This run uses the IHP SG13G2 PDK with a modified .lib file. The gates' delay, capacitance and power values were changed, so the results differ from those of the original IHP SG13G2. The other PDK files (.lef, .gds, wire RC) are unchanged.

==> src/rtl/wb_select_reg_pkg.sv <==
// ----------------------------------------------------------------------------
// wb_select_reg_pkg : shared CPU constants for writeback select / load align
// Revision 1.0
// ----------------------------------------------------------------------------
`default_nettype none

package wb_select_reg_pkg;

  localparam logic [1:0] LD_BYTE = 2'd0;
  localparam logic [1:0] LD_HALF = 2'd1;
  localparam logic [1:0] LD_WORD = 2'd2;

  localparam int WB_SRC_ALU  = 0;
  localparam int WB_SRC_MEM  = 1;
  localparam int WB_SRC_LINK = 2;
  localparam int WB_SRC_LUI  = 3;

  // Widen a byte (low 8 bits of lane) or a half lane to 32 bits.
  function automatic logic [31:0] ext_lane(input logic [15:0] lane,
                                           input logic        is_half,
                                           input logic        is_unsigned);
    logic [31:0] r;
    if (is_half) r = {{16{!is_unsigned & lane[15]}}, lane};
    else         r = {{24{!is_unsigned & lane[7]}}, lane[7:0]};
    return r;
  endfunction

endpackage

`default_nettype wire

==> src/rtl/wb_select_reg_load_align.sv <==
// ----------------------------------------------------------------------------
// load_align : little-endian sub-word load extraction and misalign detection
// Revision 1.0
// ----------------------------------------------------------------------------
`default_nettype none

module load_align
  import wb_select_reg_pkg::*;
(
  input  logic [31:0] data_i,
  input  logic [1:0]  ld_size_i,
  input  logic        ld_unsigned_i,
  input  logic [1:0]  addr_lo_i,
  output logic [31:0] data_o,
  output logic        misalign_o
);

  logic [7:0]  w_byte;
  logic [15:0] w_half;

  always_comb begin
    w_byte     = data_i[{addr_lo_i, 3'b000} +: 8];
    w_half     = addr_lo_i[1] ? data_i[31:16] : data_i[15:0];
    data_o     = data_i;
    misalign_o = 1'b0;
    case (ld_size_i)
      LD_BYTE: data_o = ext_lane({8'h00, w_byte}, 1'b0, ld_unsigned_i);
      LD_HALF: begin
        data_o     = ext_lane(w_half, 1'b1, ld_unsigned_i);
        misalign_o = addr_lo_i[0];
      end
      // Sizes 2 and 3 are both full-word loads.
      default: misalign_o = |addr_lo_i;
    endcase
  end

endmodule

`default_nettype wire

==> src/rtl/wb_select_reg.sv <==
// ----------------------------------------------------------------------------
// wb_select_reg : N-way writeback select, MEM/WB register and retire counter
// Revision 1.0
// ----------------------------------------------------------------------------
`default_nettype none

module wb_select_reg
  import wb_select_reg_pkg::*;
#(
  parameter int DATA_W  = 32,
  parameter int NSRC    = 4,
  parameter int SEL_W   = $clog2(NSRC),
  parameter int MEM_SRC = WB_SRC_MEM,
  parameter int RADDR_W = 5,
  parameter int CNT_W   = 32
) (
  input  logic                   clk,
  input  logic                   rst_n,
  input  logic                   in_valid,
  output logic                   in_ready,
  input  logic                   stall,
  input  logic                   flush,
  input  logic [NSRC*DATA_W-1:0] src_data,
  input  logic [SEL_W-1:0]       src_sel,
  input  logic [1:0]             ld_size,
  input  logic                   ld_unsigned,
  input  logic [1:0]             addr_lo,
  input  logic                   rd_we,
  input  logic [RADDR_W-1:0]     rd_addr,
  output logic                   wb_valid,
  output logic                   wb_we,
  output logic [RADDR_W-1:0]     wb_addr,
  output logic [DATA_W-1:0]      wb_data,
  output logic                   wb_misalign,
  output logic [CNT_W-1:0]       retire_cnt
);

  logic              w_acc;
  logic              w_is_mem;
  logic [DATA_W-1:0] w_sel_data;
  logic [DATA_W-1:0] w_aligned;
  logic              w_mis_raw;
  logic [DATA_W-1:0] w_data;
  logic              w_mis;
  logic              w_we;

  logic               valid_q, valid_d;
  logic               we_q,    we_d;
  logic               mis_q,   mis_d;
  logic [RADDR_W-1:0] addr_q,  addr_d;
  logic [DATA_W-1:0]  data_q,  data_d;
  logic [CNT_W-1:0]   cnt_q,   cnt_d;

  assign in_ready = !stall;
  assign w_acc    = in_valid & !stall & !flush;
  assign w_is_mem = (src_sel == SEL_W'(MEM_SRC));

  // Selects beyond NSRC match no source and yield zero.
  always_comb begin
    w_sel_data = '0;
    for (int k = 0; k < NSRC; k++) begin
      if (src_sel == SEL_W'(k)) w_sel_data = src_data[k*DATA_W +: DATA_W];
    end
  end

  load_align u_load_align (
    .data_i        (w_sel_data),
    .ld_size_i     (ld_size),
    .ld_unsigned_i (ld_unsigned),
    .addr_lo_i     (addr_lo),
    .data_o        (w_aligned),
    .misalign_o    (w_mis_raw)
  );

  assign w_data = w_is_mem ? w_aligned : w_sel_data;
  assign w_mis  = w_is_mem & w_mis_raw;
  assign w_we   = rd_we & (rd_addr != '0) & !w_mis;

  always_comb begin
    valid_d = w_acc;
    we_d    = w_acc & w_we;
    mis_d   = w_acc & w_mis;
    addr_d  = w_acc ? rd_addr : addr_q;
    data_d  = w_acc ? w_data  : data_q;
    cnt_d   = cnt_q + CNT_W'(valid_q);
  end

  always_ff @(posedge clk) begin
    if (!rst_n) begin
      valid_q <= 1'b0;
      we_q    <= 1'b0;
      mis_q   <= 1'b0;
      addr_q  <= '0;
      data_q  <= '0;
      cnt_q   <= '0;
    end else begin
      valid_q <= valid_d;
      we_q    <= we_d;
      mis_q   <= mis_d;
      addr_q  <= addr_d;
      data_q  <= data_d;
      cnt_q   <= cnt_d;
    end
  end

  assign wb_valid    = valid_q;
  assign wb_we       = we_q;
  assign wb_misalign = mis_q;
  assign wb_addr     = addr_q;
  assign wb_data     = data_q;
  assign retire_cnt  = cnt_q;

endmodule

`default_nettype wire

==> config.mk <==
export PLATFORM = ihp-sg13g2
export DESIGN_NAME = wb_select_reg
export DESIGN_NICKNAME = d
export VERILOG_FILES = /design/src/rtl/wb_select_reg_pkg.sv /design/src/rtl/wb_select_reg_load_align.sv /design/src/rtl/wb_select_reg.sv
export SDC_FILE = /design/constraint.sdc
export NUM_CORES = 1
export LEC_CHECK = 0
export BUFFER_PORTS_ARGS = -buffer_cell sg13g2_buf_4
export CAP_MARGIN = 20
export CORE_UTILIZATION = 47
export DETAILED_ROUTE_END_ITERATION = 12
export LIB_FILES = /design/modified/sg13g2_stdcell_typ_1p20V_25C.lib
export PLACE_DENSITY_LB_ADDON = 0.25
export SLEW_MARGIN = 20
export SYNTH_ARGS = -nofsm -noshare
export SYNTH_HDL_FRONTEND = slang
export SYNTH_HIERARCHICAL = 1
export SYNTH_SLANG_ARGS = --single-unit
==> constraint.sdc <==
create_clock -name clk -period 2.6 [get_ports clk]
set_input_delay 0.26 -clock clk [delete_from_list [all_inputs] [get_ports clk]]
set_output_delay 0.26 -clock clk [all_outputs]
set_load 0.05 [all_outputs]
==> ihp-sg13g2_excerpts/config.mk <==
# Excerpt of ihp-sg13g2/config.mk
# The design's config.mk overrides what is set with ?=.
export DONT_USE_CELLS += \
sg13g2_lgcp_1 \
sg13g2_sighold \
sg13g2_slgcp_1 \
sg13g2_dfrbp_2
export IO_PLACER_V ?= Metal2
export IO_PLACER_H ?= Metal3
export CORE_MARGIN ?= 17.5
export PLACE_DENSITY ?= 0.65
export MIN_ROUTING_LAYER    ?= Metal2
export MAX_ROUTING_LAYER    ?= Metal5
==> ihp-sg13g2_excerpts/tech.lef <==
# Excerpt of ihp-sg13g2/lef/sg13g2_tech.lef
LAYER Metal1
  TYPE ROUTING ;
  DIRECTION HORIZONTAL ;
  PITCH 0.42 ;
  WIDTH 0.16 ;
END Metal1
LAYER Metal2
  TYPE ROUTING ;
  DIRECTION VERTICAL ;
  PITCH 0.48 ;
  WIDTH 0.20 ;
END Metal2
LAYER Metal3
  TYPE ROUTING ;
  DIRECTION HORIZONTAL ;
  PITCH 0.42 ;
  WIDTH 0.20 ;
END Metal3
LAYER Metal4
  TYPE ROUTING ;
  DIRECTION VERTICAL ;
  PITCH 0.48 ;
  WIDTH 0.20 ;
END Metal4
LAYER Metal5
  TYPE ROUTING ;
  DIRECTION HORIZONTAL ;
  PITCH 0.42 ;
  WIDTH 0.20 ;
END Metal5
# Excerpt of ihp-sg13g2/lef/sg13g2_stdcell.lef
SITE CoreSite
  CLASS CORE ;
  SIZE 0.48 BY 3.78 ;
END CoreSite
==> ihp-sg13g2_excerpts/setRC.tcl <==
# Excerpt of ihp-sg13g2/setRC.tcl
# Resistance in kohm and capacitance in pF, per um of wire. Final timing uses extracted values instead.
set_layer_rc -layer Metal2 -resistance 2.53519E-03 -capacitance 1.69121E-04
set_layer_rc -layer Metal3 -resistance 1.54329E-03 -capacitance 1.82832E-04
set_layer_rc -layer Metal4 -resistance 6.31424E-04 -capacitance 1.66454E-04
set_layer_rc -layer Metal5 -resistance 6.84051E-04 -capacitance 8.57431E-05
set_wire_rc -signal -resistance 2.07259E-03 -capacitance 1.73072E-04
set_wire_rc -clock -resistance 2.48603E-03 -capacitance 1.44812E-04
==> ihp-sg13g2_excerpts/modified/cells.lib <==
/* Modified .lib (not the original IHP SG13G2 values) */
/* An excerpt, not the whole library; the values are the modified ones that the flow read. It holds,
   for a selection of cell families, the type with the most instances after synthesis (run 1). It
   also covers part of the worst setup path after synthesis (run 1). Some of that path's arcs have
   their delay table, with only the index points near the path's slews and loads. Of an arc's
   conditions, only those that set its delay on the path are kept. The other tables are samples, cut
   to their first index points. Everything else is left out. */
/* /design/modified/sg13g2_stdcell_typ_1p20V_25C.lib (modified) */
library (sg13g2_stdcell_typ_1p20V_25C) {
  delay_model : table_lookup;
  capacitive_load_unit (1,pf);
  leakage_power_unit : "1pW";
  time_unit : "1ns";
  voltage_unit : "1V";
  input_threshold_pct_fall : 50;
  input_threshold_pct_rise : 50;
  nom_voltage : 1.2;
  output_threshold_pct_fall : 50;
  output_threshold_pct_rise : 50;
  slew_lower_threshold_pct_fall : 20;
  slew_lower_threshold_pct_rise : 20;
  slew_upper_threshold_pct_fall : 80;
  slew_upper_threshold_pct_rise : 80;
  power_lut_template (POWER_7x7ds1) {
    variable_1 : input_transition_time;
    variable_2 : total_output_net_capacitance;
  }
  lu_table_template (TIMING_DELAY_7x7ds1) {
    variable_1 : input_net_transition;
    variable_2 : total_output_net_capacitance;
  }
  power_lut_template (passive_POWER_7x1ds1) {
    variable_1 : input_transition_time;
  }
  cell (sg13g2_a21oi_1) {
    area : 9.072;
    cell_leakage_power : 207.203;
    pin (Y) {
      direction : "output";
      function : "!((A1*A2)+B1)";
      timing () {
        related_pin : "A1";
        timing_sense : negative_unate;
        timing_type : combinational;
        cell_fall (TIMING_DELAY_7x7ds1) {
          index_1 ("0.0186, 0.0966");
          index_2 ("0.001, 0.0234");
          values ( \
            "0.0280359, 0.0953367", \
            "0.0487291, 0.125164" \
          );
        }
      }
    }
    pin (A1) {
      direction : "input";
      capacitance : 0.00244128;
      rise_capacitance : 0.0024186;
      fall_capacitance : 0.00246396;
    }
    pin (A2) {
      direction : "input";
      capacitance : 0.00247009;
      rise_capacitance : 0.00250761;
      fall_capacitance : 0.00243256;
    }
    pin (B1) {
      direction : "input";
      capacitance : 0.00233141;
      rise_capacitance : 0.00238853;
      fall_capacitance : 0.00227431;
    }
  }
  cell (sg13g2_and2_1) {
    area : 9.072;
    cell_leakage_power : 231.185;
    pin (X) {
      direction : "output";
      function : "(A*B)";
      timing () {
        related_pin : "A";
        timing_sense : positive_unate;
        timing_type : combinational;
        cell_rise (TIMING_DELAY_7x7ds1) {
          index_1 ("0.0186, 0.0966");
          index_2 ("0.001, 0.0234, 0.039");
          values ( \
            "0.0464082, 0.0945574, 0.125149", \
            "0.068941, 0.117772, 0.14831" \
          );
        }
      }
    }
    pin (A) {
      direction : "input";
      capacitance : 0.00241543;
      rise_capacitance : 0.00241715;
      fall_capacitance : 0.0024137;
    }
    pin (B) {
      direction : "input";
      capacitance : 0.00240931;
      rise_capacitance : 0.00246002;
      fall_capacitance : 0.0023586;
    }
  }
  cell (sg13g2_buf_1) {
    area : 7.2576;
    cell_leakage_power : 199.674;
    pin (X) {
      direction : "output";
      function : "A";
    }
    pin (A) {
      direction : "input";
      capacitance : 0.00185598;
      rise_capacitance : 0.00188004;
      fall_capacitance : 0.00183192;
    }
  }
  cell (sg13g2_buf_4) {
    area : 14.5152;
    pin (X) {
      direction : "output";
      function : "A";
      timing () {
        related_pin : "A";
        timing_sense : positive_unate;
        timing_type : combinational;
        cell_rise (TIMING_DELAY_7x7ds1) {
          index_1 ("0.0186, 0.0966");
          index_2 ("0.001, 0.0936");
          values ( \
            "0.0552729, 0.114248", \
            "0.0877984, 0.147696" \
          );
        }
      }
    }
    pin (A) {
      direction : "input";
      capacitance : 0.00303576;
      rise_capacitance : 0.00316454;
      fall_capacitance : 0.00290699;
    }
  }
  cell (sg13g2_dfrbpq_1) {
    area : 48.9888;
    cell_leakage_power : 775.984;
    pin (Q) {
      direction : "output";
      function : "IQ";
      timing () {
        related_pin : "CLK";
        timing_sense : non_unate;
        timing_type : rising_edge;
        cell_rise (TIMING_DELAY_7x7ds1) {
          index_1 ("0.0186, 0.0966, 0.174");
          index_2 ("0.001, 0.0234");
          values ( \
            "0.118797, 0.168383", \
            "0.147351, 0.197374", \
            "0.16686, 0.21679" \
          );
        }
      }
    }
    pin (CLK) {
      direction : "input";
      capacitance : 0.00238192;
      rise_capacitance : 0.00255364;
      fall_capacitance : 0.00218159;
      internal_power () {
        rise_power (passive_POWER_7x1ds1) {
          index_1 ("0.0186, 0.0966");
          values ( \
            "0.00773276, 0.00746235" \
          );
        }
      }
    }
    pin (D) {
      direction : "input";
      capacitance : 0.00122087;
      rise_capacitance : 0.0012122;
      fall_capacitance : 0.00122956;
    }
    pin (RESET_B) {
      direction : "input";
      capacitance : 0.00437453;
      rise_capacitance : 0.00438307;
      fall_capacitance : 0.00436741;
    }
    ff (IQ,IQN) {
      clear : "RESET_B'";
      clocked_on : "CLK";
      next_state : "D";
    }
  }
  cell (sg13g2_inv_1) {
    area : 5.4432;
    cell_leakage_power : 86.3144;
    pin (Y) {
      direction : "output";
      function : "!(A)";
      timing () {
        related_pin : "A";
        timing_sense : negative_unate;
        timing_type : combinational;
        cell_rise (TIMING_DELAY_7x7ds1) {
          index_1 ("0.0186, 0.0966, 0.174");
          index_2 ("0.001, 0.0234, 0.039");
          values ( \
            "0.0108993, 0.0449954, 0.0679126", \
            "0.0211117, 0.0675109, 0.0913413", \
            "0.0262134, 0.0853459, 0.111956" \
          );
        }
      }
    }
    pin (A) {
      direction : "input";
      capacitance : 0.00286745;
      rise_capacitance : 0.0029192;
      fall_capacitance : 0.00281571;
    }
  }
  cell (sg13g2_mux2_1) {
    area : 18.144;
    pin (X) {
      direction : "output";
      function : "(!S*A0)+(S*A1)";
      timing () {
        related_pin : "A1";
        timing_sense : positive_unate;
        timing_type : combinational;
        cell_fall (TIMING_DELAY_7x7ds1) {
          index_1 ("0.0186, 0.0966");
          index_2 ("0.001, 0.0234, 0.039");
          values ( \
            "0.0649856, 0.115085, 0.140221", \
            "0.0862123, 0.136973, 0.16224" \
          );
        }
      }
    }
    pin (A0) {
      direction : "input";
      capacitance : 0.00228005;
      rise_capacitance : 0.00231487;
      fall_capacitance : 0.00224523;
    }
    pin (A1) {
      direction : "input";
      capacitance : 0.00236538;
      rise_capacitance : 0.00240006;
      fall_capacitance : 0.0023307;
    }
    pin (S) {
      direction : "input";
      capacitance : 0.00414125;
      rise_capacitance : 0.0041792;
      fall_capacitance : 0.0041033;
    }
  }
  cell (sg13g2_mux4_1) {
    area : 38.1024;
    cell_leakage_power : 725.361;
    pin (X) {
      direction : "output";
      function : "(A0*(!S0*!S1))+(A1*(S0*!S1))+(A2*(!S0*S1))+(A3*(S0*S1))";
      timing () {
        related_pin : "A2";
        timing_sense : positive_unate;
        timing_type : combinational;
        cell_fall (TIMING_DELAY_7x7ds1) {
          index_1 ("0.0186, 0.0966, 0.174");
          index_2 ("0.001, 0.0234, 0.039");
          values ( \
            "0.113822, 0.168125, 0.194647", \
            "0.135225, 0.189536, 0.216354", \
            "0.152182, 0.206629, 0.233524" \
          );
        }
      }
      internal_power () {
        related_pin : "S1";
        rise_power (POWER_7x7ds1) {
          index_1 ("0.0186, 0.0966, 0.174");
          index_2 ("0.001, 0.0234, 0.039");
          values ( \
            "0.00617227, 0.00642061, 0.00645854", \
            "0.00641579, 0.00671658, 0.00673634", \
            "0.00664151, 0.00686901, 0.00692877" \
          );
        }
      }
    }
    pin (A0) {
      direction : "input";
      capacitance : 0.00228157;
      rise_capacitance : 0.00231722;
      fall_capacitance : 0.00224591;
    }
    pin (A1) {
      direction : "input";
      capacitance : 0.00226299;
      rise_capacitance : 0.00229645;
      fall_capacitance : 0.00222953;
    }
    pin (A2) {
      direction : "input";
      capacitance : 0.00228046;
      rise_capacitance : 0.0023147;
      fall_capacitance : 0.00224623;
    }
    pin (A3) {
      direction : "input";
      capacitance : 0.0023311;
      rise_capacitance : 0.00236438;
      fall_capacitance : 0.00229782;
    }
    pin (S0) {
      direction : "input";
      capacitance : 0.006764;
      rise_capacitance : 0.00806114;
      fall_capacitance : 0.00546686;
    }
    pin (S1) {
      direction : "input";
      capacitance : 0.0041148;
      rise_capacitance : 0.00416011;
      fall_capacitance : 0.0040695;
    }
  }
  cell (sg13g2_nand2_1) {
    area : 7.2576;
    cell_leakage_power : 181.178;
    pin (Y) {
      direction : "output";
      function : "!(A*B)";
      timing () {
        related_pin : "B";
        timing_sense : negative_unate;
        timing_type : combinational;
        cell_rise (TIMING_DELAY_7x7ds1) {
          index_1 ("0.0186, 0.0966");
          index_2 ("0.001, 0.0234, 0.039");
          values ( \
            "0.0188002, 0.0640683, 0.0948106", \
            "0.037088, 0.0947658, 0.126389" \
          );
        }
      }
      internal_power () {
        related_pin : "B";
        rise_power (POWER_7x7ds1) {
          index_1 ("0.0186, 0.0966");
          index_2 ("0.001, 0.0234, 0.039");
          values ( \
            "0.00140025, 0.00150616, 0.00148844", \
            "0.00129074, 0.00140844, 0.00141217" \
          );
        }
      }
    }
    pin (A) {
      direction : "input";
      capacitance : 0.00259734;
      rise_capacitance : 0.00263488;
      fall_capacitance : 0.0025598;
    }
    pin (B) {
      direction : "input";
      capacitance : 0.00268031;
      rise_capacitance : 0.00278643;
      fall_capacitance : 0.00257418;
    }
  }
  cell (sg13g2_nor2_1) {
    area : 7.2576;
    cell_leakage_power : 189.066;
    pin (Y) {
      direction : "output";
      function : "!(A+B)";
      timing () {
        related_pin : "A";
        timing_sense : negative_unate;
        timing_type : combinational;
        cell_rise (TIMING_DELAY_7x7ds1) {
          index_1 ("0.0186, 0.0966");
          index_2 ("0.001, 0.0234");
          values ( \
            "0.0268467, 0.110667", \
            "0.0419908, 0.130586" \
          );
        }
      }
    }
    pin (A) {
      direction : "input";
      capacitance : 0.00249336;
      rise_capacitance : 0.00246999;
      fall_capacitance : 0.00251673;
    }
    pin (B) {
      direction : "input";
      capacitance : 0.00239363;
      rise_capacitance : 0.00245407;
      fall_capacitance : 0.00233318;
    }
  }
  cell (sg13g2_o21ai_1) {
    area : 9.072;
    cell_leakage_power : 170.964;
    pin (Y) {
      direction : "output";
      function : "!((A1+A2)*B1)";
      timing () {
        related_pin : "B1";
        timing_sense : negative_unate;
        timing_type : combinational;
        when : "(!A1 * A2)";
        cell_fall (TIMING_DELAY_7x7ds1) {
          index_1 ("0.0186, 0.0966");
          index_2 ("0.001, 0.0234");
          values ( \
            "0.0277846, 0.114133", \
            "0.0467, 0.150064" \
          );
        }
      }
    }
    pin (A1) {
      direction : "input";
      capacitance : 0.00354013;
      rise_capacitance : 0.00363739;
      fall_capacitance : 0.00344287;
    }
    pin (A2) {
      direction : "input";
      capacitance : 0.00350763;
      rise_capacitance : 0.00370392;
      fall_capacitance : 0.00331134;
    }
    pin (B1) {
      direction : "input";
      capacitance : 0.00337011;
      rise_capacitance : 0.0034646;
      fall_capacitance : 0.00327562;
    }
  }
  cell (sg13g2_or3_1) {
    area : 12.7008;
    cell_leakage_power : 168.254;
    pin (X) {
      direction : "output";
      function : "(A+B+C)";
      timing () {
        related_pin : "A";
        timing_sense : positive_unate;
        timing_type : combinational;
        cell_rise (TIMING_DELAY_7x7ds1) {
          index_1 ("0.0186, 0.0966, 0.174");
          index_2 ("0.001, 0.0234");
          values ( \
            "0.0600375, 0.122943", \
            "0.0980611, 0.161334", \
            "0.123912, 0.1882" \
          );
        }
      }
    }
    pin (A) {
      direction : "input";
      capacitance : 0.00191973;
      rise_capacitance : 0.00192756;
      fall_capacitance : 0.00191191;
    }
    pin (B) {
      direction : "input";
      capacitance : 0.00187045;
      rise_capacitance : 0.00189764;
      fall_capacitance : 0.00184325;
    }
    pin (C) {
      direction : "input";
      capacitance : 0.00177828;
      rise_capacitance : 0.00184955;
      fall_capacitance : 0.00170702;
    }
  }
  cell (sg13g2_tiehi) {
    area : 7.2576;
    cell_leakage_power : 93.4864;
    pin (L_HI) {
      direction : "output";
      function : "1";
    }
  }
  cell (sg13g2_xor2_1) {
    area : 14.5152;
    cell_leakage_power : 288.315;
    pin (X) {
      direction : "output";
      function : "(A^B)";
      timing () {
        related_pin : "A";
        timing_sense : non_unate;
        timing_type : combinational;
        cell_rise (TIMING_DELAY_7x7ds1) {
          index_1 ("0.0186, 0.0966");
          index_2 ("0.001, 0.0234");
          values ( \
            "0.0463937, 0.150627", \
            "0.0689983, 0.176776" \
          );
        }
      }
    }
    pin (A) {
      direction : "input";
      capacitance : 0.0042515;
      rise_capacitance : 0.0043021;
      fall_capacitance : 0.00420089;
    }
    pin (B) {
      direction : "input";
      capacitance : 0.00380035;
      rise_capacitance : 0.00386041;
      fall_capacitance : 0.00374029;
    }
  }
}
# results with the modified .lib
Word level (Yosys, flattened, before mapping):

Cells that the tools add are included.

* bits in registers: 72
* word-level logic and storage cells: 37

* eq/ne operators: 4
* add/sub/neg operators: 1
* mux-type cells: 8
* reductions and logical operators: 8
* bitwise operators: 9
* shift-type cells: 1

Operators with widths (count)
* 32-bit two-way mux: 5
* 32-bit case mux with 2 select lines: 1
* 32-bit by 1-bit adder with 32-bit output: 1
* 32-bit by 6-bit variable part select with 8-bit output: 1
* 16-bit two-way mux: 1
* 1-bit bitwise AND: 9
* 5-bit nonzero test: 1
* 2-bit by 1-bit == test with 1-bit output (second input constant): 2
* 2-bit == test (second input constant): 2
* 1-bit logical NOT: 4
* 2-bit logical NOT: 2
* 1-bit case mux with 2 select lines: 1
* 2-bit OR reduction: 1

Logic depth before layout (Yosys ltp):

Gate-level depths: netlist (run 1).

* depth after elaboration: 9
* depth in mapped cells: 13
* depth with buffers taken out: 8

Modules after synthesis:

The synthesis (run 1) kept the hierarchy.

Modules (own cells, without submodules)
* wb_select_reg: area an instance 8442.4 µm², cells each 416, times used 1, sequential area each 3527.2 µm²
* load_align: area an instance 1209.6 µm², cells each 129, times used 1, sequential area each 0.0 µm²

Least setup slack after synthesis (run 1):

OpenSTA, ideal clock, no wires.

* path type: in2reg
* start: in src_sel[0]
* end: reg data_q[22] (netlist: wb_data[22])
* cell stages on the path: 13
* setup time: 0.090 ns
* data required time: 2.510 ns
* arrival: 1.324 ns
* setup slack: 1.185 ns
* cell sequence: buf_2 > buf_4 > buf_4 > buf_4 > mux4_1 > mux2_1 > mux2_1 > nand2_2 > buf_8 > o21ai_1 > mux4_1 > nand2_1 > a21oi_1

* cells in the longest elaborated chain, start to end: 9

RTL lines
* start: declaration: RTL line wb_select_reg.sv:24 `input logic [SEL_W-1:0] src_sel,`
* 2-bit logical NOT: RTL line wb_select_reg.sv:62 `if (src_sel == SEL_W'(k)) w_sel_data = src_data[k*DATA_W +: DATA_W];`
* 32-bit two-way mux (3 in a row): RTL line wb_select_reg.sv:62
* 32-bit two-way mux (*): RTL line wb_select_reg.sv:62
* net w_sel_data[23]: RTL line wb_select_reg.sv:40 `logic [DATA_W-1:0] w_sel_data;`
* 32-bit by 6-bit variable part select with 8-bit output (*): RTL line wb_select_reg_load_align.sv:22 `w_byte = data_i[{addr_lo_i, 3'b000} +: 8];`
* 1-bit bitwise AND (*): RTL line wb_select_reg_pkg.sv:24 `else r = {{24{!is_unsigned & lane[7]}}, lane[7:0]};`
* 32-bit case mux with 2 select lines (*): RTL line wb_select_reg_load_align.sv:26 `case (ld_size_i)`
* net w_aligned[22]: RTL line wb_select_reg.sv:41 `logic [DATA_W-1:0] w_aligned;`
* 32-bit two-way mux (*): RTL line wb_select_reg.sv:75 `assign w_data = w_is_mem ? w_aligned : w_sel_data;`
* end signal: assignment: RTL line wb_select_reg.sv:101 `data_q <= data_d;`
* end: declaration: RTL line wb_select_reg.sv:51 `logic [DATA_W-1:0] data_q, data_d;`

Mark *: on every way through the listed nets, which the timed path passes. The rest lies on a longest branch.
A chain may end at the register's enable or synchronous reset.

Worst setup path after layout (run 1):

* start: in src_sel[0]
* end: reg data_q[8] (netlist: wb_data[8])

RTL lines
* 2-bit logical NOT: RTL line wb_select_reg.sv:62
* 32-bit two-way mux (3 in a row): RTL line wb_select_reg.sv:62
* 32-bit two-way mux (*): RTL line wb_select_reg.sv:62
* net w_sel_data[24]: RTL line wb_select_reg.sv:40
* 16-bit two-way mux (*): RTL line wb_select_reg_load_align.sv:23 `w_half = addr_lo_i[1] ? data_i[31:16] : data_i[15:0];`
* 32-bit case mux with 2 select lines (*): RTL line wb_select_reg_load_align.sv:26
* net w_aligned[8]: RTL line wb_select_reg.sv:41
* 32-bit two-way mux (*): RTL line wb_select_reg.sv:75

Marked as above.

The excerpt's cells in the synthesized netlist (run 1):

Cells by type
* dfrbpq_1: count 72, area 3527.2 µm²
* nand2_1: count 63, area 457.2 µm²
* mux4_1: count 58, area 2209.9 µm²
* nor2_1: count 44, area 319.3 µm²
* a21oi_1: count 39, area 353.8 µm²
* inv_1: count 32, area 174.2 µm²
* o21ai_1: count 30, area 272.2 µm²
* buf_1: count 22, area 159.7 µm²
* xor2_1: count 16, area 232.2 µm²
* mux2_1: count 10, area 181.4 µm²
* and2_1: count 9, area 81.6 µm²
* buf_4: count 6, area 87.1 µm²
* or3_1: count 4, area 50.8 µm²
* tiehi: count 1, area 7.3 µm²
* types not in the excerpt (20): count 139, area 1538.0 µm²
* total: count 545, area 9652.0 µm²

Slew, load and delay along the worst setup path after synthesis (run 1):

OpenSTA, ideal clock, no wires.

* path type: in2reg
* input arrival: 0.2600 ns

Arcs
* buf_2: arc A to X, edge in and out rise to rise, input transition 0.0000 ns, load 0.0382 pF, cell delay 0.0811 ns, arrival at the output 0.3411 ns
* buf_4: arc A to X, edge in and out rise to rise, input transition 0.0680 ns, load 0.0649 pF, cell delay 0.1170 ns, arrival at the output 0.4581 ns
* buf_4: arc A to X, edge in and out rise to rise, input transition 0.0629 ns, load 0.0464 pF, cell delay 0.1030 ns, arrival at the output 0.5610 ns
* buf_4: arc A to X, edge in and out rise to rise, input transition 0.0494 ns, load 0.0806 pF, cell delay 0.1192 ns, arrival at the output 0.6802 ns
* mux4_1: arc S0 to X, edge in and out rise to fall, input transition 0.0741 ns, load 0.0077 pF, cell delay 0.1656 ns, arrival at the output 0.8458 ns
* mux2_1: arc A1 to X, edge in and out fall to fall, input transition 0.0354 ns, load 0.0048 pF, cell delay 0.0781 ns, arrival at the output 0.9239 ns
* mux2_1: arc A1 to X, edge in and out fall to fall, input transition 0.0272 ns, load 0.0049 pF, cell delay 0.0761 ns, arrival at the output 1.0000 ns
* nand2_2: arc B to Y, edge in and out fall to rise, input transition 0.0273 ns, load 0.0279 pF, cell delay 0.0477 ns, arrival at the output 1.0478 ns
* buf_8: arc A to X, edge in and out rise to rise, input transition 0.0501 ns, load 0.0346 pF, cell delay 0.0658 ns, arrival at the output 1.1136 ns
* o21ai_1: arc B1 to Y, edge in and out rise to fall, input transition 0.0249 ns, load 0.0022 pF, cell delay 0.0342 ns, arrival at the output 1.1478 ns
* mux4_1: arc A2 to X, edge in and out fall to fall, input transition 0.0410 ns, load 0.0026 pF, cell delay 0.1238 ns, arrival at the output 1.2716 ns
* nand2_1: arc B to Y, edge in and out fall to rise, input transition 0.0250 ns, load 0.0024 pF, cell delay 0.0232 ns, arrival at the output 1.2948 ns
* a21oi_1: arc A1 to Y, edge in and out rise to fall, input transition 0.0217 ns, load 0.0012 pF, cell delay 0.0296 ns, arrival at the output 1.3243 ns

* arrival: 1.3243 ns
* data required time: 2.5098 ns
* setup slack: 1.1854 ns

# results with the modified .lib
==> results of run 1 <==
[where the power goes]
part | switching [mW] | internal (mW)
Combinational | 0.223 | 0.290
Sequential | 0.00825 | 1.07
Clock | 0.339 | 1.05
Total | 0.570 | 2.41
[logic make-up after synthesis]
| kind of cell | synth area share, % |
|---|---|
| AOI/OAI and AO/OA | 10.5 |
| other | 0.0752 |
| xor gates and xnor gates | 4.06 |
| DFF | 36.5 |
| buffers and inverters | 6.11 |
| and+or+nand+nor | 18.0 |
| muxes | 24.8 |
[cell type report]
type	count	area share, %
inverter	32	1.24
multi-input combinational	399	39.2
tie	72	3.71
sequential	72	25.0
timing repair buffer	270	25.1
clock buffer	17	5.32
clock inverter	8	0.309
[through the flow]
stage	util, %	instance area, µm²	power (mW)	instances
floorplan	-	10200	1.37	616
global placement	66.5	13300	1.59	845
detailed placement	66.5	13300	1.60	845
CTS	70.4	14100	3.01	870
global route	70.4	14100	3.09	870
finish	70.4	14100	2.98	870
[worst register-to-register path, delay by kind of cell (launching register included)]
family	cells	stage delay, ns
and+or+nand+nor	4	0.90
DFF	1	0.17
AOI/OAI and AO/OA	1	0.05
[layer usage]
metal / track usage [%] / up-vias
Metal5: 0 / -
Metal3: 16.4 / 131
Metal4: 0.397 / 2
Metal2: 26.8 / 2284
Metal1: - / 2647
[worst max-delay path by stage]
stage / depth (start not counted) / end / start / slack [ns]
6_report: 10 / wb_data[8] / src_sel[0] / 1.33
5_1_grt: 5 / retire_cnt[27] / wb_valid / 1.26
2_1_floorplan: 13 / wb_data[22] / src_sel[0] / 1.19
4_1_cts: 10 / wb_data[8] / src_sel[0] / 1.35
3_5_place_dp: 10 / wb_data[8] / src_sel[0] / 1.14
3_3_place_gp: 10 / wb_data[8] / src_sel[0] / 1.15
[synthesized netlist by cell type, types with 6 or more instances]
cell      instances  area (µm²)
a21o_1           14         178
a21oi_1          39         354
a22oi_1          15         163
and2_1            9        81.6
buf_1            22         160
buf_2            11        99.8
buf_4             6        87.1
dfrbpq_1         72        3530
inv_1            32         174
mux2_1           10         181
mux4_1           58        2210
nand2_1          63         457
nand2b_1         34         308
nand3_1          16         145
nand4_1           9        98.0
nor2_1           44         319
nor2b_1           9        81.6
o21ai_1          30         272
xnor2_1          11         160
xor2_1           16         232
[flip-flops by register name, summed over array words and instances, names as in the netlist]
signal       flops
retire_cnt      32
wb_data         32
wb_addr          5
wb_misalign      1
wb_valid         1
wb_we            1
==> results by group, run 1 <==
Timing
  • RSZ-0062 raised after global routing: no
  • Final hold vios: 0
  • Setup WS post-layout: 1.33 ns
  • Fin crit period: 1.27 ns
  • Fmax: between 700 and 800 MHz
  • Setup tns final: 0 ns
  • Max-fanout violation count: 1
  • Max-slew headroom: 85.4%
  • Slew @ Worst Pin: 0.367 ns
  • Slew Viols, Final: 0
  • Clock skew: 0.00901 ns
  • Minimum hold slack: 0.170 ns
  • Part of the cycle the worst path needs: 48.9%
  • Final setup vio count: 0

Global routing
  • Vias in the first global route: 5,276
  • Largest net degree at the start of global routing: 17
  • Gr ovfl total: 0
  • Total GRT Usage: around a tenth
  • Initial antenna violation count: 0
  • First-pass GRT wire length: between 30 and 40 mm

Final layout
  • Share of cells above drive strength 1: 28.0%
  • Most frequent cells in the layout: 218 x buf_4, 72 x dfrbpq_1, 72 x tiehi
  • Commonest non-fill, non-tap cell in the layout: buf_4
  • Synth-to-Final Area Change: 45.9%
  • Fill count: 905
  • Multi-input gate area: 5530 µm²
  • Register area: 3530 µm²
  • Nets: 1,010
  • N_diodes: 0

Synthesis
  • Mapped cell area: 9650 µm²
  • Synth cell types: 34
  • Synth Warn #: 4
  • Synthesized instance count: 545
  • Syn_area_per_cell: 17.7 µm²
  • Sequential fraction of the synthesis area: 36.5%
  • Seq cells post-synth: between 70 and 80
  • Predominant post-synthesis flop cell: dfrbpq_1

Worst setup path
  • CP Buf/Inv Count: 3
  • CP Cell Sequence: buf_4 -> buf_1 -> buf_1 -> mux4_1 -> a21o_1 -> a22oi_1 -> nand2_1 -> mux4_1 -> nand2_1 -> a21oi_1
  • Reg2reg setup slack: ~1.4 ns
  • Worst reg2reg path startpoint: wb_valid
  • Arr. time, crit path: roughly 1.4 ns
  • CP max stage cell: buf_1
  • WS Path Type: in2reg
  • Slowest Stage Delay on Critical Path: about 0.25 ns
  • Crit path max-delay family: buffers and inverters
  • Req. time, crit path: 2.71 ns
  • Nature of the critical path startpoint: input port
  • CP Capture Type: flip-flop
  • FF-to-FF path depth: 5
  • Worst R2R End: retire_cnt[27]
  • Crit Path Max Fanout: 8

Placed design
  • Dpl hpwl: 21.4 mm
  • Port Buf Inserts: approximately 220
  • Routability cong.: 0.651
  • Worst slack at placement: 1.14 ns

Die
  • Rows: 37
  • Total die area: 31,800 µm²
  • Die Height: 178 µm
  • Die X: 178 µm
  • Core Area: about 20,000 µm²
  • IO Pins: 219
  • Starting Density: between 40 and 50%
  • # Taps: 0

Routing
  • Routed wl Metal3: 11.0 mm
  • Via count: 5,064
  • Final antenna-violating net count: 0
  • Metal2 Wirelength: between 10 and 15 mm
  • Drt initial violations: 319
  • DR vias/cell: 5.82
  • DR DRC count: 0
  • Highest routed layer: Metal5
  • Drt total wl: 25.1 mm
  • Drt pass-1 iters: 6
  • Routed WL per cell: 28.8 µm
  • Metal4 wire length: 962 µm

Clocking
  • # clock sinks: 72
  • Clk Latency, worst-skew pair: 0.20 ns
  • TritonCTS Buffers: 17
  • Number of H-tree levels: 4
  • Post-cts repair resize count: 0
  • CTS tree: built
  • Clk root buf: buf_8
  • Clock Path Buffers: 2
  • # Post-CTS Setup Buffers: 0
  • Worst-path clk slew: 0.02 ns
  • CTS Hold Bufs: 0

Hold path
  • Hold path cells: 2
  • Worst hold path class: in2reg
  • Hold worst-path end: wb_we
  • Hold wc startpoint: rd_we

Power and ir drop
  • Leak Pwr: 821 nW
  • Max VDD drop: 0.00326 V
  • Pwr per Cell Area: between 200 and 250 nW/µm²

Run
  • Max cap viols: 0

Run status
  • Outcome: finished, violations left
  • Failing checks: fanout limit
Power figures use the tool's default switching activity.
==> run 2: changes to the inputs <==
clock period = 1 ns   (was 2.6 ns; I/O delays follow)
# results with the modified .lib
==> run 2 against run 1 <==
  * The flow still finishes with violations (fanout limit)
  * Register-to-register slack worse by 1.4 ns
  * Highest routed layer is now Metal4
  * Worst hold slack worse by 0.14 ns
  * Clock power grew to 2.6 times the previous value
==> results by group, run 2 (synthesis gave the netlist of run 1 again) <==
Run status
  • Outcome: finished, violations left
  • Failing checks: fanout limit

Clocking
  • Clk Latency, worst-skew pair: 0.20 ns
  • Worst-path clk slew: about 0.02 ns
  • # clock sinks: between 70 and 80
  • TritonCTS Buffers: 17
  • CTS tree: built
  • Number of H-tree levels: 4
  • Clock Path Buffers: 2
  • Clk root buf: buf_8

Die
  • Starting Density: about half
  • # Taps: 0
  • Die Height: 178 µm
  • Total die area: 31,800 µm²
  • Core Area: between 20,000 and 25,000 µm²
  • IO Pins: about 220
  • Die X: roughly 180 µm
  • Rows: 37

Global routing
  • First-pass GRT wire length: 40.1 mm
  • Gr ovfl total: 0
  • Grt peak-use layer: Metal2
  • Vias in the first global route: 5,632
  • Initial antenna violation count: 0
  • Metal4 GRT Util: less than 1%
  • GR Util Metal3: between 10% and 20%
  • Total GRT Usage: 11.3%
  • Largest net degree at the start of global routing: 17
  • Metal2 usage: between 20% and 30%

Worst setup path
  • WS Path Type: reg2reg
  • Worst Setup EP: retire_cnt[27]
  • Reg2reg setup slack: 0.04 ns
  • FF-to-FF path depth: 6
  • Arr. time, crit path: 1.08 ns
  • Crit Path Max Fanout: 8
  • Worst reg2reg path startpoint: retire_cnt[12]
  • Nature of the critical path startpoint: flip-flop
  • Req. time, crit path: 1.11 ns
  • Worst R2R End: retire_cnt[27]
  • Critical Path Source: retire_cnt[12]
  • CP Capture Type: flip-flop

Power and ir drop
  • Part of the power in combinational logic: 18.0%
  • Internal power: approximately 6.3 mW
  • Sequential share of power: 35.7%
  • Switch share: 19.7%
  • Clk pwr share: 46.3%
  • Pwr per Cell Area: 541 nW/µm²
  • Max VDD drop: 0.0231 V
  • Switching pwr: between 1.5 and 2 mW
  • Leak Pwr: 785 nW

Final layout
  • Layout Cell Area excl Fill: between 10,000 and 15,000 µm²
  • Nets: 1,065
  • N_diodes: 0
  • Layout Cells excl Fill: 925
  • Share of cells above drive strength 1: 28.2%
  • Most frequent cells in the layout: 218 x buf_4, 85 x buf_1, 72 x dfrbpq_1, 72 x tiehi, 63 x nand2_1
  • Commonest non-fill, non-tap cell in the layout: buf_4
  • Synth-to-Final Area Change: 50.9%

Routing
  • DR vias/cell: 5.84
  • Drt initial violations: 320
  • Routed wl Metal3: 11.0 mm
  • Drt pass-1 iters: 4
  • DR DRC count: 0
  • Via count: 5,398
  • Drt total wl: approximately 27 mm
  • Metal2 Wirelength: 14.5 mm
  • Routed WL per cell: 29.1 µm
  • Metal4 wire length: approximately 1.3 mm
  • Final antenna-violating net count: 0

Timing
  • Setup tns final: 0 ns
  • Fin crit period: 0.962 ns
  • Max-slew headroom: between 90% and 100%
  • Fmax: 1040 MHz
  • Final setup vio count: 0
  • Part of the cycle the worst path needs: a little over nine tenths
  • Max-fanout violation count: 1
  • Clock skew: around 0.011 ns
  • Slew Viols, Final: 0
  • Slew @ Worst Pin: about 0.18 ns
  • Final hold vios: 0
  • RSZ-0062 raised after global routing: no

Run
  • Max cap viols: 0

Hold path
  • Worst hold path class: in2reg
  • Hold wc startpoint: rd_addr[0]

Placed design
  • Dpl cell area: around 14,000 µm²
  • Placed Cells incl. Taps: 893
  • Dpl hpwl: 22.2 mm
  • Routability cong.: between 0.6 and 0.7
  • Port Buf Inserts: 218
-- run 2: cell count changes in the layout (fill, tap and decap cells not counted) --
cell	before	now
buf_1	52	85
buf_2	0	17
dlygate4sd3_1	0	5
-- run 2: repair_timing --
action,in CTS,in global routing
hold endpoints to repair,0,5
endpoints found under the setup margin,0,3
setup buffers,0,2
resized for setup,0,0
hold buffers,0,5
-- run 2: power by group through the flow --
stage                     combinational (mW)  clock [mW]  sequential, mW
after floorplan                        0.682           0            2.92
after global routing                    1.52        3.81            2.81
after detailed placement                1.38           0            2.83
after CTS                               1.39        3.68            2.81
after global placement                  1.35           0            2.83
final                                   1.41        3.65            2.81
-- run 2: final cells by class --
class | count | area (µm²)
timing repair buffer | 325 | 4020
inverter | 32 | 174
sequential | 72 | 3530
tie | 72 | 523
multi-input combinational | 399 | 5530
fill | 879 | 5440
clock buffer | 17 | 749
clock inverter | 8 | 43.5
-- run 2: per-stage QoR --
step	worst slack (ns)	power, mW	util [%]	hold slack [ns]
2_1_floorplan	-0.0305	3.60	-	0.166
3_3_place_gp	-0.00716	4.18	68.3	0.208
3_5_place_dp	-0.0484	4.21	68.3	0.211
4_1_cts	0.0510	7.89	72.3	0.00212
5_1_grt	0.00690	8.15	72.8	0.00733
6_report	0.0376	7.88	72.8	0.0286
-- run 2: worst min-delay path by stage --
stage	to	slack, ns	cells past startpoint
after floorplan	wb_we	0.17	1
after global placement	wb_data[4]	0.21	2
after detailed placement	wb_addr[0]	0.21	2
after CTS	wb_we	0.002	2
after global routing	wb_addr[1]	0.007	3
final	wb_addr[0]	0.03	3
-- run 2: critical path: stages, from the launching register on --
cell,delay [ns]
dfrbpq_1,0.16
nand4_1,0.13
nor4_2,0.19
nand4_1,0.10
buf_1,0.11
or3_1,0.14
a21oi_2,0.04
-- run 2: routing by layer --
metal	part of all wire (%)	vias up
Metal3	41	191
Metal4	5.0	0
Metal5	0	-
Metal2	54	2454
Metal1	-	2753
